$ cat src/rtl/writeback_arbiter.sv
// rtl/writeback_arbiter.sv - merges ALU and long-latency results onto one RegFile write port
module writeback_arbiter #(
    parameter int DEPTH        = 4,
    parameter int STARVE_LIMIT = 8
) (
    input  logic        clk,
    input  logic        rst,
    input  logic        alu_valid,
    input  logic [4:0]  alu_wa,
    input  logic [31:0] alu_wd,
    output logic        alu_stall,
    input  logic        ext_valid,
    output logic        ext_ready,
    input  logic [4:0]  ext_wa,
    input  logic [31:0] ext_wd,
    output logic        we,
    output logic [4:0]  wa,
    output logic [31:0] wd
);

    localparam int PW = $clog2(DEPTH);
    localparam int CW = $clog2(DEPTH) + 1;
    localparam int SW = $clog2(STARVE_LIMIT + 1);
    localparam logic [CW-1:0] DEPTH_C = CW'(DEPTH);
    localparam logic [SW-1:0] LIMIT_C = SW'(STARVE_LIMIT);

    logic [4:0]    wa_mem   [DEPTH];
    logic [31:0]   wd_mem   [DEPTH];
    logic [DEPTH-1:0] kill_mem;
    logic [PW-1:0] wr_ptr;
    logic [PW-1:0] rd_ptr;
    logic [CW-1:0] count;
    logic [SW-1:0] starve;

    logic fifo_empty;
    logic grant_alu;
    logic grant_fifo;
    logic push;
    logic push_kill;
    logic kill_en;
    logic [SW-1:0] starve_inc;

    // Grant decision and FIFO handshake; ext_ready uses registered occupancy only
    always_comb begin
        fifo_empty = (count == '0);
        ext_ready  = !rst && (count < DEPTH_C);
        grant_alu  = !alu_stall && alu_valid;
        grant_fifo = !grant_alu && !fifo_empty;
        push       = ext_valid && ext_ready && (ext_wa != 5'd0);
        kill_en    = grant_alu && (alu_wa != 5'd0);
        push_kill  = kill_en && (ext_wa == alu_wa);
        starve_inc = starve + 1'b1;
    end

    // FIFO payload storage; contents are don't-care until pushed
    always_ff @(posedge clk) begin
        if (push) begin
            wa_mem[wr_ptr] <= ext_wa;
            wd_mem[wr_ptr] <= ext_wd;
        end
    end

    // FIFO control, WAW kill flags, starvation tracking and registered write port
    always_ff @(posedge clk) begin
        if (rst) begin
            kill_mem  <= '0;
            wr_ptr    <= '0;
            rd_ptr    <= '0;
            count     <= '0;
            starve    <= '0;
            alu_stall <= 1'b0;
            we        <= 1'b0;
            wa        <= 5'd0;
            wd        <= 32'd0;
        end else begin
            // A younger ALU write to the same register makes queued results dead
            for (int i = 0; i < DEPTH; i++) begin
                if (kill_en && (wa_mem[i] == alu_wa)) begin
                    kill_mem[i] <= 1'b1;
                end
            end
            if (push) begin
                kill_mem[wr_ptr] <= push_kill;
                wr_ptr           <= wr_ptr + 1'b1;
            end
            if (grant_fifo) begin
                rd_ptr <= rd_ptr + 1'b1;
            end
            if (push && !grant_fifo) begin
                count <= count + 1'b1;
            end else if (!push && grant_fifo) begin
                count <= count - 1'b1;
            end

            // Head loses to ALU: count; a pop or an empty FIFO restarts the count
            alu_stall <= 1'b0;
            if (grant_alu && !fifo_empty) begin
                if (starve_inc == LIMIT_C) begin
                    starve    <= '0;
                    alu_stall <= 1'b1;
                end else begin
                    starve <= starve_inc;
                end
            end else begin
                starve <= '0;
            end

            // Write port: killed heads and r0 writes consume the slot without writing
            we <= 1'b0;
            if (grant_alu) begin
                if (alu_wa != 5'd0) begin
                    we <= 1'b1;
                    wa <= alu_wa;
                    wd <= alu_wd;
                end
            end else if (grant_fifo) begin
                if (!kill_mem[rd_ptr]) begin
                    we <= 1'b1;
                    wa <= wa_mem[rd_ptr];
                    wd <= wd_mem[rd_ptr];
                end
            end
        end
    end

endmodule

$ cat config.mk
export PLATFORM = asap7
export DESIGN_NAME = writeback_arbiter
export DESIGN_NICKNAME = d
export VERILOG_FILES = /design/src/rtl/writeback_arbiter.sv
export SDC_FILE = /design/constraint.sdc
export NUM_CORES = 1
export LEC_CHECK = 0
export ABC_AREA = 0
export BUFFER_PORTS_ARGS = -buffer_cell BUFx2_ASAP7_75t_R
export CAP_MARGIN = 20
export CORE_AREA = 1 1 17.5 17.7
export CORNER = TC
export DETAILED_ROUTE_END_ITERATION = 7
export DIE_AREA = 0 0 18.5 18.7
export GPL_TIMING_DRIVEN = 0
export PLACE_DENSITY = 0.74
export SYNTH_ARGS = -nofsm -noshare
export SYNTH_HDL_FRONTEND = slang
export SYNTH_SLANG_ARGS = --single-unit
$ cat constraint.sdc
# times in ps, capacitances in fF
create_clock -name clk -period 340 [get_ports clk]
set_input_delay 68 -clock clk [delete_from_list [all_inputs] [get_ports clk]]
set_output_delay 68 -clock clk [all_outputs]
set_load 10 [all_outputs]
After elaboration in Yosys (flattened, before gate mapping)
Memories as Yosys holds them, arrays and structs flattened. A register that Yosys moved wholly into a read port is not among the register bits.
Cells that the tools add are included.
Word-level totals
  register bits after elaboration: 54
  bits in writable memories: 148
  bits of input ports: 78
  memories kept: 2
Cells by class
  $add $sub $neg: 5
  $lt $le $gt $ge: 4
  equality and inequality tests: 8
  muxes and demuxes: 35
  bitwise gates (word level): 1
  reductions and logical operators: 29
Memory list
  wd_mem: depth 4, width 32, read ports 1, clocked after memory_dff 1, write ports 1, line 28  | logic [31:0] wd_mem [DEPTH];
  wa_mem: depth 4, width 5, read ports 5, clocked after memory_dff 1, write ports 1, line 27  | logic [4:0] wa_mem [DEPTH];
Operators with widths (count)
  $mux 32: 4
  $eq 5x5->1: 5
  $mux 5: 4
  $mux 1: 17
  $logic_and 1x1->1: 15
  $reduce_bool 5->1: 2
  $mux 2: 4
  $logic_not 1->1: 6
  $lt 2x3->1 const B: 2
  $mux 3: 2
  $add 2x1->2 const B: 2
  $add 4x1->4 const B: 1
  $bwmux 4: 1
  $eq 4x4->1 const B: 1
  $mux 4: 1
  $reduce_bool 2->1: 2
  $add 3x1->3 const B: 1
  $logic_not 3->1: 1
  $lt 3x3->1 const B: 1
  $reduce_and 3->1: 1
  $reduce_or 3->1: 1
  $sub 3x1->3 const B: 1
  $bmux 1 s2: 1
  $demux 1 s2: 1
  5 further kinds: 5

Longest topological paths before layout
Gate-level depths: netlist of run 1.
  word-level depth: 8
  mapped depth: 8
  depth with buffers taken out: 5

Least setup slack after synthesis of run 1
No wires, ideal clock.
  kind: input-to-reg
  start point: in rst
  end point: reg wr_ptr[1]
  library setup time: 17.8 ps
  arrival: 260.3 ps
  data required time: 322.2 ps
  setup slack: 61.9 ps
  stages: 8
  path buffers: 4
  cell sequence: INVx1 AND4x1 BUFx6f AND3x1 BUFx6f BUFx12f BUFx12f OA21x2
On the way
  word-level cells in the longest chain between the ends: 4
RTL lines
  start, declared: line 7  | input logic rst,
  $logic_not 1->1: line 46  | ext_ready = !rst && (count < DEPTH_C);
  $logic_and 1x1->1: line 46
  $logic_and 1x1->1 (2 in a row): line 49  | push = ext_valid && ext_ready && (ext_wa != 5'd0);
  end signal, assigned: line 84  | wr_ptr <= wr_ptr + 1'b1;
  end, declared: line 30  | logic [PW-1:0] wr_ptr;
Parallel ways exist; a longest one is shown, timed or not.
A chain may end at the register's enable or synchronous reset.

Worst setup path in the final report of run 1
  start point: in rst
  end point: out ext_ready
On the way
  word-level cells in the longest chain between the ends: 2
RTL lines
  $logic_not 1->1: line 46
  $logic_and 1x1->1: line 46
  end, declared: line 13  | output logic ext_ready,
Every way passes these cells.

==> results.md, run 1 <==
• 61 — cell row count
• 3.08 mm — DRT Wirelength
• 18.5 um — die width
• 0.0338 — synthesized-area fraction occupied by xor and xnor cells
• 3050 MHz — fmax
• 1 — Syn. warnings
• 272 ps — required time at the endpoint of the critical path
• 7.09 ps — clock skew after layout
• 12 — pin count of the biggest net entering global routing
• 1185 — number of nets produced by synthesis
• 24 — number of buffers created by CTS
• built — TritonCTS clock tree
• 0.524 — starting density of the core
• 0 — final hold violation count
• 204 — number of sinks handled by clock tree synthesis
• 40 ps — Max stage delay on crit path
• 328 ps — post-route minimum period
• 0 — DRC violation count after routing
• 0 — total gr overflow
• finished, final reports clean — outcome
• 0 — post-route antenna net violation count
• 18.7 um — y dimension of the die
• 0.106 — total track usage
• 17 ps — clock slew at the register clock pins of the worst setup and hold paths
• 310 — drt initial violations
• 1107 — Synth Instances
• 0 — diode insertion count for antenna repair
• 34 — number of buffers added to fix hold violations after cts
• 0 — Finish-stage setup viols
• 260 ps — arrival time at the worst endpoint
• 0.129 sq um — Mapped Avg Cell Area
• 96 ps — clock insertion delay at the later pin of the skew report
• 10200 — Via Count
• 4 — number of search-and-repair iterations in the first detailed-routing pass
• compound AO/OA/AOI/OAI gates — combinational family with the most area after synthesis
• 118 — # IOs
• 0.774 — headroom to the max-slew limit
• 0.574 — RD Place Congestion
• 1357 — final-stage net count
• BUFx2 — most used cell, CP
• 143 nW — leakage power figure
• 10 — maximum fanout encountered on the critical timing path
• 0 ps — final-layout setup total negative slack
• in2reg — class of the tightest hold or removal check
• 346 sq um — Die Area
• 0.418 — part of the Yosys area used for sequential elements
• 3 — maximum count of clock buffers along a single path
• 1 — H-Tree Level Count
• input port — kind of launch point of the worst setup path
• 72.2 ps — worst-margin pin slew
• 0 — count of cells resized by post-cts repair
• 9380 uV — Worst VDD drop
• in2out — critical path type
• 142 sq um — netlist area before placement
• 2.17 um — detailed-route wire length per cell
• BUFx2 — CP max-delay cell
• 25 — Netlist cell types
• 9419 — vias in the first global route
• no — unrepaired setup endpoints after global routing
• 14.1% — growth of design area from synthesis to finish
• 7.18 — via density per instance
• 12.5 ps — post-layout worst setup margin
• 9.95 ps — pre-CTS WS
• 112 — Port Buf Inserts
• BUFx2 -> INVx1 -> BUFx2 -> BUFx2 -> AND2x2 -> BUFx2 — ordered list of cells on the worst path
• 0 — Final Max Tran Viols
• 2.21 mm — HPWL reported at the end of detailed placement
• 0.226 — Compound-Gate Fraction of Synth Area
• 0 — area share of fa/ha/maj cells after synthesis
• 204 — FF+latch count, synth
• 0.219 — simple logic cell fraction of the synthesized area
• 0 — Max Cap Violations
• 1506 — number of inserted filler cells in the final layout
• 0 — number of post-CTS setup repair buffers
• BUFx4 — clock root cell
• 0.963 — period utilisation layout
• output port — Worst Setup End Kind
• 4.74 mm — wire length of the first global-routing pass
• 0.383 — ratio of cells with drive above 1 in the final layout
• 271 sq um — floorplan core area
• 15700 nW/um^2 — Pwr Density
area by class of cell:
class / instances / area (sq um) / area share
buffer: 92 / 9.32 / 0.0574
clock buffer: 41 / 5.85 / 0.0360
inverter: 125 / 5.47 / 0.0337
multi-input combinational: 686 / 68.0 / 0.419
sequential: 204 / 59.5 / 0.367
tap: 122 / 3.56 / 0.0219
timing repair buffer: 146 / 10.6 / 0.0656
per-stage QoR:
stage / hold WS [ps] / area [sq um] / total power [mW] / util / cells
floorplan: 53.0 / 142 / 1.88 / - / 1107
global placement: 54.9 / 154 / 2.00 / 0.568 / 1341
detailed placement: 54.5 / 154 / 2.00 / 0.568 / 1341
CTS: 1.63 / 162 / 2.55 / 0.598 / 1416
global route: 0.673 / 162 / 2.62 / 0.598 / 1416
finish: 4.37 / 162 / 2.55 / 0.598 / 1416
cell families after synthesis:
family / Yosys count
AO/OA/AOI/OAI: 315
XOR/XNOR: 30
buffers and inverters: 217
flip-flops: 204
AND/OR/NAND/NOR: 341
registers in the layout, summed over array words and instances, names as in the netlist, named ones only:
| register | count |
|---|---|
| wr_ptr | 2 |
| count | 3 |
| wd | 32 |
| we | 1 |
| wa_mem | 20 |
| alu_stall | 1 |
| kill_mem | 4 |
| wa | 5 |
| starve | 4 |
| rd_ptr | 2 |
| wd_mem | 128 |
report_power, final:
group	internal [mW]	switching [mW]	total (mW)
clock network	0.311	0.247	0.558
registers	1.02	0.135	1.15
logic	0.457	0.381	0.839
synthesized netlist by cell type (all sizes together):
master  count  area share
OA21        2      0.0014
OAI21       7      0.0057
OR4         1     0.00082
XNOR2      23       0.026
AND2        9      0.0055
AOI21       3      0.0025
NAND2      84       0.052
AND4       38       0.027
AND3       11      0.0092
NAND3       2      0.0023
INV       125       0.038
OR3        42       0.026
XOR2        7      0.0079
DFFHQN    204        0.42
NOR2      148       0.091
OR5         6      0.0049
OA211     117       0.096
BUF        92       0.065
AO21      186        0.12
final timing paths:
check,from,end,slack (ps),depth (start not counted)
setup reg to reg,register,wd[18],35,6
hold reg to reg,starve[3],alu_stall,53,1
setup / recovery,rst,ext_ready,12,6
hold / removal,ext_wa[4],wa_mem[1][4],4,2
layout by cell type (no fill, tap or decap), types with 23 or more instances in the layout:
| master | count |
|---|---|
| AO21x2 | 55 |
| NOR2x1 | 148 |
| OR3x1 | 42 |
| AND4x1 | 38 |
| OA211x2 | 117 |
| NAND2x1 | 84 |
| DFFHQNx1 | 204 |
| XNOR2x2 | 23 |
| INVx1 | 125 |
| BUFx2 | 199 |
| AO21x1 | 131 |
worst max-delay path, delay by kind of cell:
family                 cells  cell delay (ps)
and+or+nand+nor            1               27
buffers and inverters      5              161
metal layers:
layer	wire (um)	vias to the layer above	part of all wire	global-route usage
M1	-	4044	-	-
M2	1220	5418	0.39	0.260
M3	1410	628	0.46	0.210
M4	375	76	0.12	0.0263
M5	75	0	0.024	0.0206
M6	0	0	0	0
M7	0	-	0	0
Note: power is estimated with default switching activity, not from simulation.
==> run 2, diff against run 1 <==
CORE_AREA = 1 1 15.8 19.7   (was 1 1 17.5 17.7)
DIE_AREA = 0 0 16.8 20.7   (was 0 0 18.5 18.7)
==> run 2 against run 1 <==
  * Final area decreased by 0.34%
  * Setup slack got worse by 0.40 ps
  * Clock power decreased by 12%
  * Sequential power about the same
  * Utilization decreased by 0.073 points
  * Global-route usage decreased by 0.28 points
  * Sequential share of layout area increased by 0.13 points
  * Clock skew decreased by 1.3 ps
  * Critical path type unchanged
  * Non-clock buffer count unchanged
==> results.md, run 2 (same netlist as run 1, synthesis figures left out) <==
• 1356 — final-stage net count
• in2out — critical path type
• 0.103 — total track usage
• 0 — Finish-stage setup viols
• 5.78 ps — clock skew after layout
• in2reg — class of the tightest hold or removal check
• 204 x DFFHQNx1, 203 x BUFx2, 148 x NOR2x1 — commonest non-fill, non-tap cells in the layout
• input port — kind of launch point of the worst setup path
• 128 — max reg flops
• 162 sq um — area of all placed cells without fillers
• 9242 — vias in the first global route
• 0.464 — power share of the sequential group
• 204 — number of sinks handled by clock tree synthesis
• 142 nW — leakage power figure
• 3 — maximum count of clock buffers along a single path
• 3.04 mm — DRT Wirelength
• 118 — # IOs
• 0 — post-route antenna net violation count
• BUFx4 — clock root cell
• 23 — number of buffers created by CTS
• 24 — number of buffers added to fix hold violations after cts
• 0.381 — ratio of cells with drive above 1 in the final layout
• 6 — cells on worst reg2reg path
• wd[24] — end of the worst register-to-register path
• no — unrepaired setup endpoints after global routing
• 12.1 ps — post-layout worst setup margin
• 348 sq um — Die Area
• 2.13 um — detailed-route wire length per cell
• 16.8 um — die width
• 0 — final hold violation count
• 0 — diode insertion count for antenna repair
• 0.526 — starting density of the core
• 0.778 — headroom to the max-slew limit
• 0 — total gr overflow
• 154 sq um — placed cell areas
• 1483 — number of inserted filler cells in the final layout
• ext_ready — worst setup path endpoint
• 13.7% — growth of design area from synthesis to finish
• 271 sq um — floorplan core area
• 93 ps — clock insertion delay at the later pin of the skew report
• 2.17 mm — HPWL reported at the end of detailed placement
• 4.64 mm — wire length of the first global-routing pass
• 272 ps — required time at the endpoint of the critical path
• DFFHQNx1 — most frequent standard cell in the layout excluding fill and tap cells
• 0.301 — Sw Share
• 0 — Final Max Tran Viols
• 0.964 — period utilisation layout
• 15300 nW/um^2 — Pwr Density
• 0.199 — clock share of power
• 70.9 ps — worst-margin pin slew
• 16 ps — clock slew at the register clock pins of the worst setup and hold paths
• 5 — number of search-and-repair iterations in the first detailed-routing pass
• 112 — Port Buf Inserts
• 10100 — Via Count
• 1 — H-Tree Level Count
• 0 — Max Cap Violations
• 9.77 ps — pre-CTS WS
• 10 — maximum fanout encountered on the critical timing path
• 0.564 — RD Place Congestion
• 39 ps — register-to-register setup slack
• 1.73 mW — cell-internal power
• wd_mem — register with the most flip-flops
• 20.7 um — y dimension of the die
• output port — Worst Setup End Kind
• 12 — pin count of the biggest net entering global routing
• wd_mem: 128 flops, wd: 32 flops, wa_mem: 20 flops — largest registers
• 0.337 — combinational share of power
• 328 ps — post-route minimum period
• 68 — cell row count
• 0 — number of post-CTS setup repair buffers
• 260 ps — arrival time at the worst endpoint
• 0.747 mW — net switching power of the design
• 0 — count of cells resized by post-cts repair
• finished, final reports clean — outcome
• 0 ps — final-layout setup total negative slack
• 0 — DRC violation count after routing
• rst — CP startpoint
• 3050 MHz — fmax
• 7.10 — via density per instance
• 157 — drt initial violations
• built — TritonCTS clock tree
• 4700 uV — Worst VDD drop
-- run 2: worst min path at each step --
stage / end / slack, ps / startpoint / cells after the start
global placement: alu_stall / 54 / starve[3] / 1
detailed placement: alu_stall / 54 / starve[3] / 1
floorplan: alu_stall / 53 / starve[3] / 1
global route: wa_mem[1][1] / 2 / ext_wa[1] / 2
CTS: wd_mem[3][28] / 0.06 / ext_wd[28] / 2
finish: wa_mem[1][1] / 7 / ext_wa[1] / 2
-- run 2: routing by layer --
layer	track usage	routed length, um	vias up
M1	-	-	4038
M2	0.242	1190	5440
M3	0.214	1460	556
M4	0.0212	302	88
M5	0.0232	91	0
M6	0	0	0
M7	0	0	-
-- run 2: power by group through the flow --
stage | clock (mW) | sequential, mW | combinational [mW]
after CTS | 0.495 | 1.15 | 0.833
after detailed placement | 0 | 1.17 | 0.826
after floorplan | 0 | 1.16 | 0.719
after global placement | 0 | 1.17 | 0.820
final | 0.493 | 1.15 | 0.837
after global routing | 0.519 | 1.16 | 0.874
-- run 2: worst max-delay path: stages --
cell    delay, ps
BUFx2          17
INVx1          31
BUFx2          40
BUFx2          37
AND2x2         27
BUFx2          36
-- run 2: stage by stage --
stage	power (mW)	hold WS, ps	utilization	std cells
finish	2.48	6.96	0.598	1425
detailed placement	2.00	54.4	0.570	1355
CTS	2.48	0.0611	0.595	1415
floorplan	1.88	53.0	-	1107
global placement	1.99	54.0	0.570	1355
global route	2.55	1.61	0.598	1425
-- run 2: cell type report --
type | instances | area (sq um) | area share
repair buffers | 146 | 10.6 | 0.0658
inverters | 125 | 5.47 | 0.0338
well taps | 136 | 3.97 | 0.0245
multi-input cells | 686 | 68.0 | 0.420
plain buffers | 92 | 9.32 | 0.0576
clock buffers | 36 | 4.88 | 0.0302
flip-flops and latches | 204 | 59.5 | 0.368
==> run 3, diff against run 2 <==
--- a/config.mk
+++ b/config.mk
@@ -16,2 +16,3 @@
 export PLACE_DENSITY = 0.74
+export RECOVER_POWER = 100
 export SYNTH_ARGS = -nofsm -noshare
--- a/constraint.sdc
+++ b/constraint.sdc
@@ -4,2 +4,2 @@
 set_output_delay 68 -clock clk [all_outputs]
-set_load 10 [all_outputs]
+set_load 1 [all_outputs]
==> run 3 against run 2 <==
  * Setup slack better by 2.2 ps
  * Via count is essentially flat
  * Sequential share of layout area rose by 0.50 points
  * Fmax increased by 0.67%
  * Critical path depth grew 1
  * Clock-buffer cell count stayed put
  * Non-clock buffer count is the same
  * Sequential cell count unchanged
  * Clock power about the same
  * Largest cell class unchanged
  * Highest routed layer unchanged
  * Worst hold slack worse by 0.17 ps
  * Sequential power about the same
==> results.md, run 3 (same netlist as run 1, synthesis figures left out) <==
• output port — Worst Setup End Kind
• 0.379 — ratio of cells with drive above 1 in the final layout
• 12 — pin count of the biggest net entering global routing
• 272 ps — required time at the endpoint of the critical path
• 0.590 — post-layout utilization of the core
• 0.526 — starting density of the core
• 7 — Crit path depth
• 258 ps — arrival time at the worst endpoint
• 16 ps — clock slew at the register clock pins of the worst setup and hold paths
• 16 ps — register-to-register setup slack
• 4630 uV — Worst VDD drop
• 0 — DRC violation count after routing
• 16.8 um — die width
• 5 — number of search-and-repair iterations in the first detailed-routing pass
• 0.958 — period utilisation layout
• 12.3 ps — pre-CTS WS
• 1356 — final-stage net count
• 1.18 mm — length of routed wiring on M2
• 0 — total gr overflow
• 326 ps — post-route minimum period
• 9243 — vias in the first global route
• 3.04 mm — DRT Wirelength
• 0.564 — RD Place Congestion
• ext_ready — worst setup path endpoint
• buffers and inverters — Top Family by Delay on Critical Path
• 0 — Finish-stage setup viols
• 40 ps — Max stage delay on crit path
• finished, final reports clean — outcome
• 2.13 um — detailed-route wire length per cell
• 4.64 mm — wire length of the first global-routing pass
• BUFx2 — most frequent standard cell in the layout excluding fill and tap cells
• 348 sq um — Die Area
• 112 — Port Buf Inserts
• 136 nW — leakage power figure
• 3 — maximum count of clock buffers along a single path
• no — unrepaired setup endpoints after global routing
• 6 — cells on worst reg2reg path
• 1355 — post-placement cell count
• 23 — number of buffers created by CTS
• 306 um — M4 wire length
• count[2] — worst r2r src
• 7.10 — via density per instance
• 71.4 ps — worst-margin pin slew
• input port — kind of launch point of the worst setup path
• 2.17 mm — HPWL reported at the end of detailed placement
• 1509 — number of inserted filler cells in the final layout
• 15000 nW/um^2 — Pwr Density
• 10100 — Via Count
• 68 — cell row count
• 6 — Buffers & Inverters on Critical Path
• 0.103 — total track usage
• BUFx2 -> BUFx2 -> INVx1 -> BUFx2 -> BUFx2 -> AND2x2 -> BUFx2 — ordered list of cells on the worst path
• 12.2% — growth of design area from synthesis to finish
• rst — CP startpoint
• wa_mem[3][0] — end of the worst register-to-register path
• 195 — drt initial violations
• 2.40 mW — Power, Total
• 0 ps — final-layout setup total negative slack
• 1 — H-Tree Level Count
• 204 — number of sinks handled by clock tree synthesis
• 10 — maximum fanout encountered on the critical timing path
• 128 — max reg flops
• built — TritonCTS clock tree
• in2reg — class of the tightest hold or removal check
• 1425 — Non-Filler Instances
• 0 — diode insertion count for antenna repair
• 0 — Max Cap Violations
• 271 sq um — floorplan core area
• 20.7 um — y dimension of the die
• 93 ps — clock insertion delay at the later pin of the skew report
• wd_mem: 128 flops, wd: 32 flops, wa_mem: 20 flops — largest registers
• 231 x BUFx2, 204 x DFFHQNx1, 148 x NOR2x1 — commonest non-fill, non-tap cells in the layout
• BUFx2 — CP max-delay cell
• in2out — critical path type
• 118 — # IOs
• BUFx4 — clock root cell
• 3070 MHz — fmax
• BUFx2 — most used cell, CP
• 0 — final hold violation count
• 1.47 mm — Routed M3 length
• 14.3 ps — post-layout worst setup margin
• wd_mem — register with the most flip-flops
• 0 — post-route antenna net violation count
• 0.777 — headroom to the max-slew limit
• 0 — Final Max Tran Viols
• 5.82 ps — clock skew after layout
run 3: cell types whose count changed in the layout (fill, tap and decap cells not counted):
| cell | before | now |
|---|---|---|
| AND3x1 | 8 | 11 |
| AND3x4 | 3 | 0 |
| BUFx12f | 7 | 1 |
| BUFx2 | 203 | 231 |
| BUFx3 | 19 | 8 |
| BUFx4f | 16 | 7 |
| BUFx6f | 6 | 4 |
run 3: final cells by class:
class                      instances  area [sq um]  share of cell area
timing repair buffer             146          10.6              0.0667
sequential                       204          59.5               0.373
multi-input combinational        686          67.6               0.424
inverter                         125          5.47              0.0343
tap                              136          3.97              0.0249
buffer                            92          7.48              0.0469
clock buffer                      36          4.88              0.0306
run 3: worst min-delay path by stage:
stage                     from            end  slack, ps  cells after the start
floorplan            starve[3]      alu_stall         53                      1
global placement     starve[3]      alu_stall         54                      1
detailed placement   starve[3]      alu_stall         54                      1
CTS                 ext_wd[28]  wd_mem[3][28]       0.06                      2
global route         ext_wa[1]   wa_mem[1][1]          2                      2
finish               ext_wa[1]   wa_mem[1][1]          7                      2
run 3: routing by layer:
metal  track usage  share of wire  up-vias
M1               -              -     4038
M2           0.242           0.39     5437
M6               0              0        0
M5          0.0232          0.030        0
M3           0.214           0.48      560
M4          0.0212           0.10       85
M7               0              0        -
run 3: power by group:
group          switching (mW)  total (mW)  internal (mW)
Sequential              0.133        1.15           1.02
Clock                   0.234       0.493          0.259
Combinational           0.301       0.752          0.451
run 3: worst register-to-register path: cells and delay by family (launching register included):
kind                   cells  stage delay (ps)
DFF                        1               69
and+or+nand+nor            2               80
AOI/OAI and AO/OA          1               32
buffers and inverters      3              132
run 3: repair_timing:
item	4_1_cts	5_1_grt
resized for setup	0	0
hold endpoints to repair	56	37
hold buffers	24	10
setup buffers	0	0
endpoints found under the setup margin	0	0
run 3: per-stage QoR:
stage	hold WS, ps	area (sq um)
3_3_place_gp	54.0	154
5_1_grt	1.61	160
6_report	6.79	160
4_1_cts	0.0611	161
2_1_floorplan	53.0	142
3_5_place_dp	54.4	154
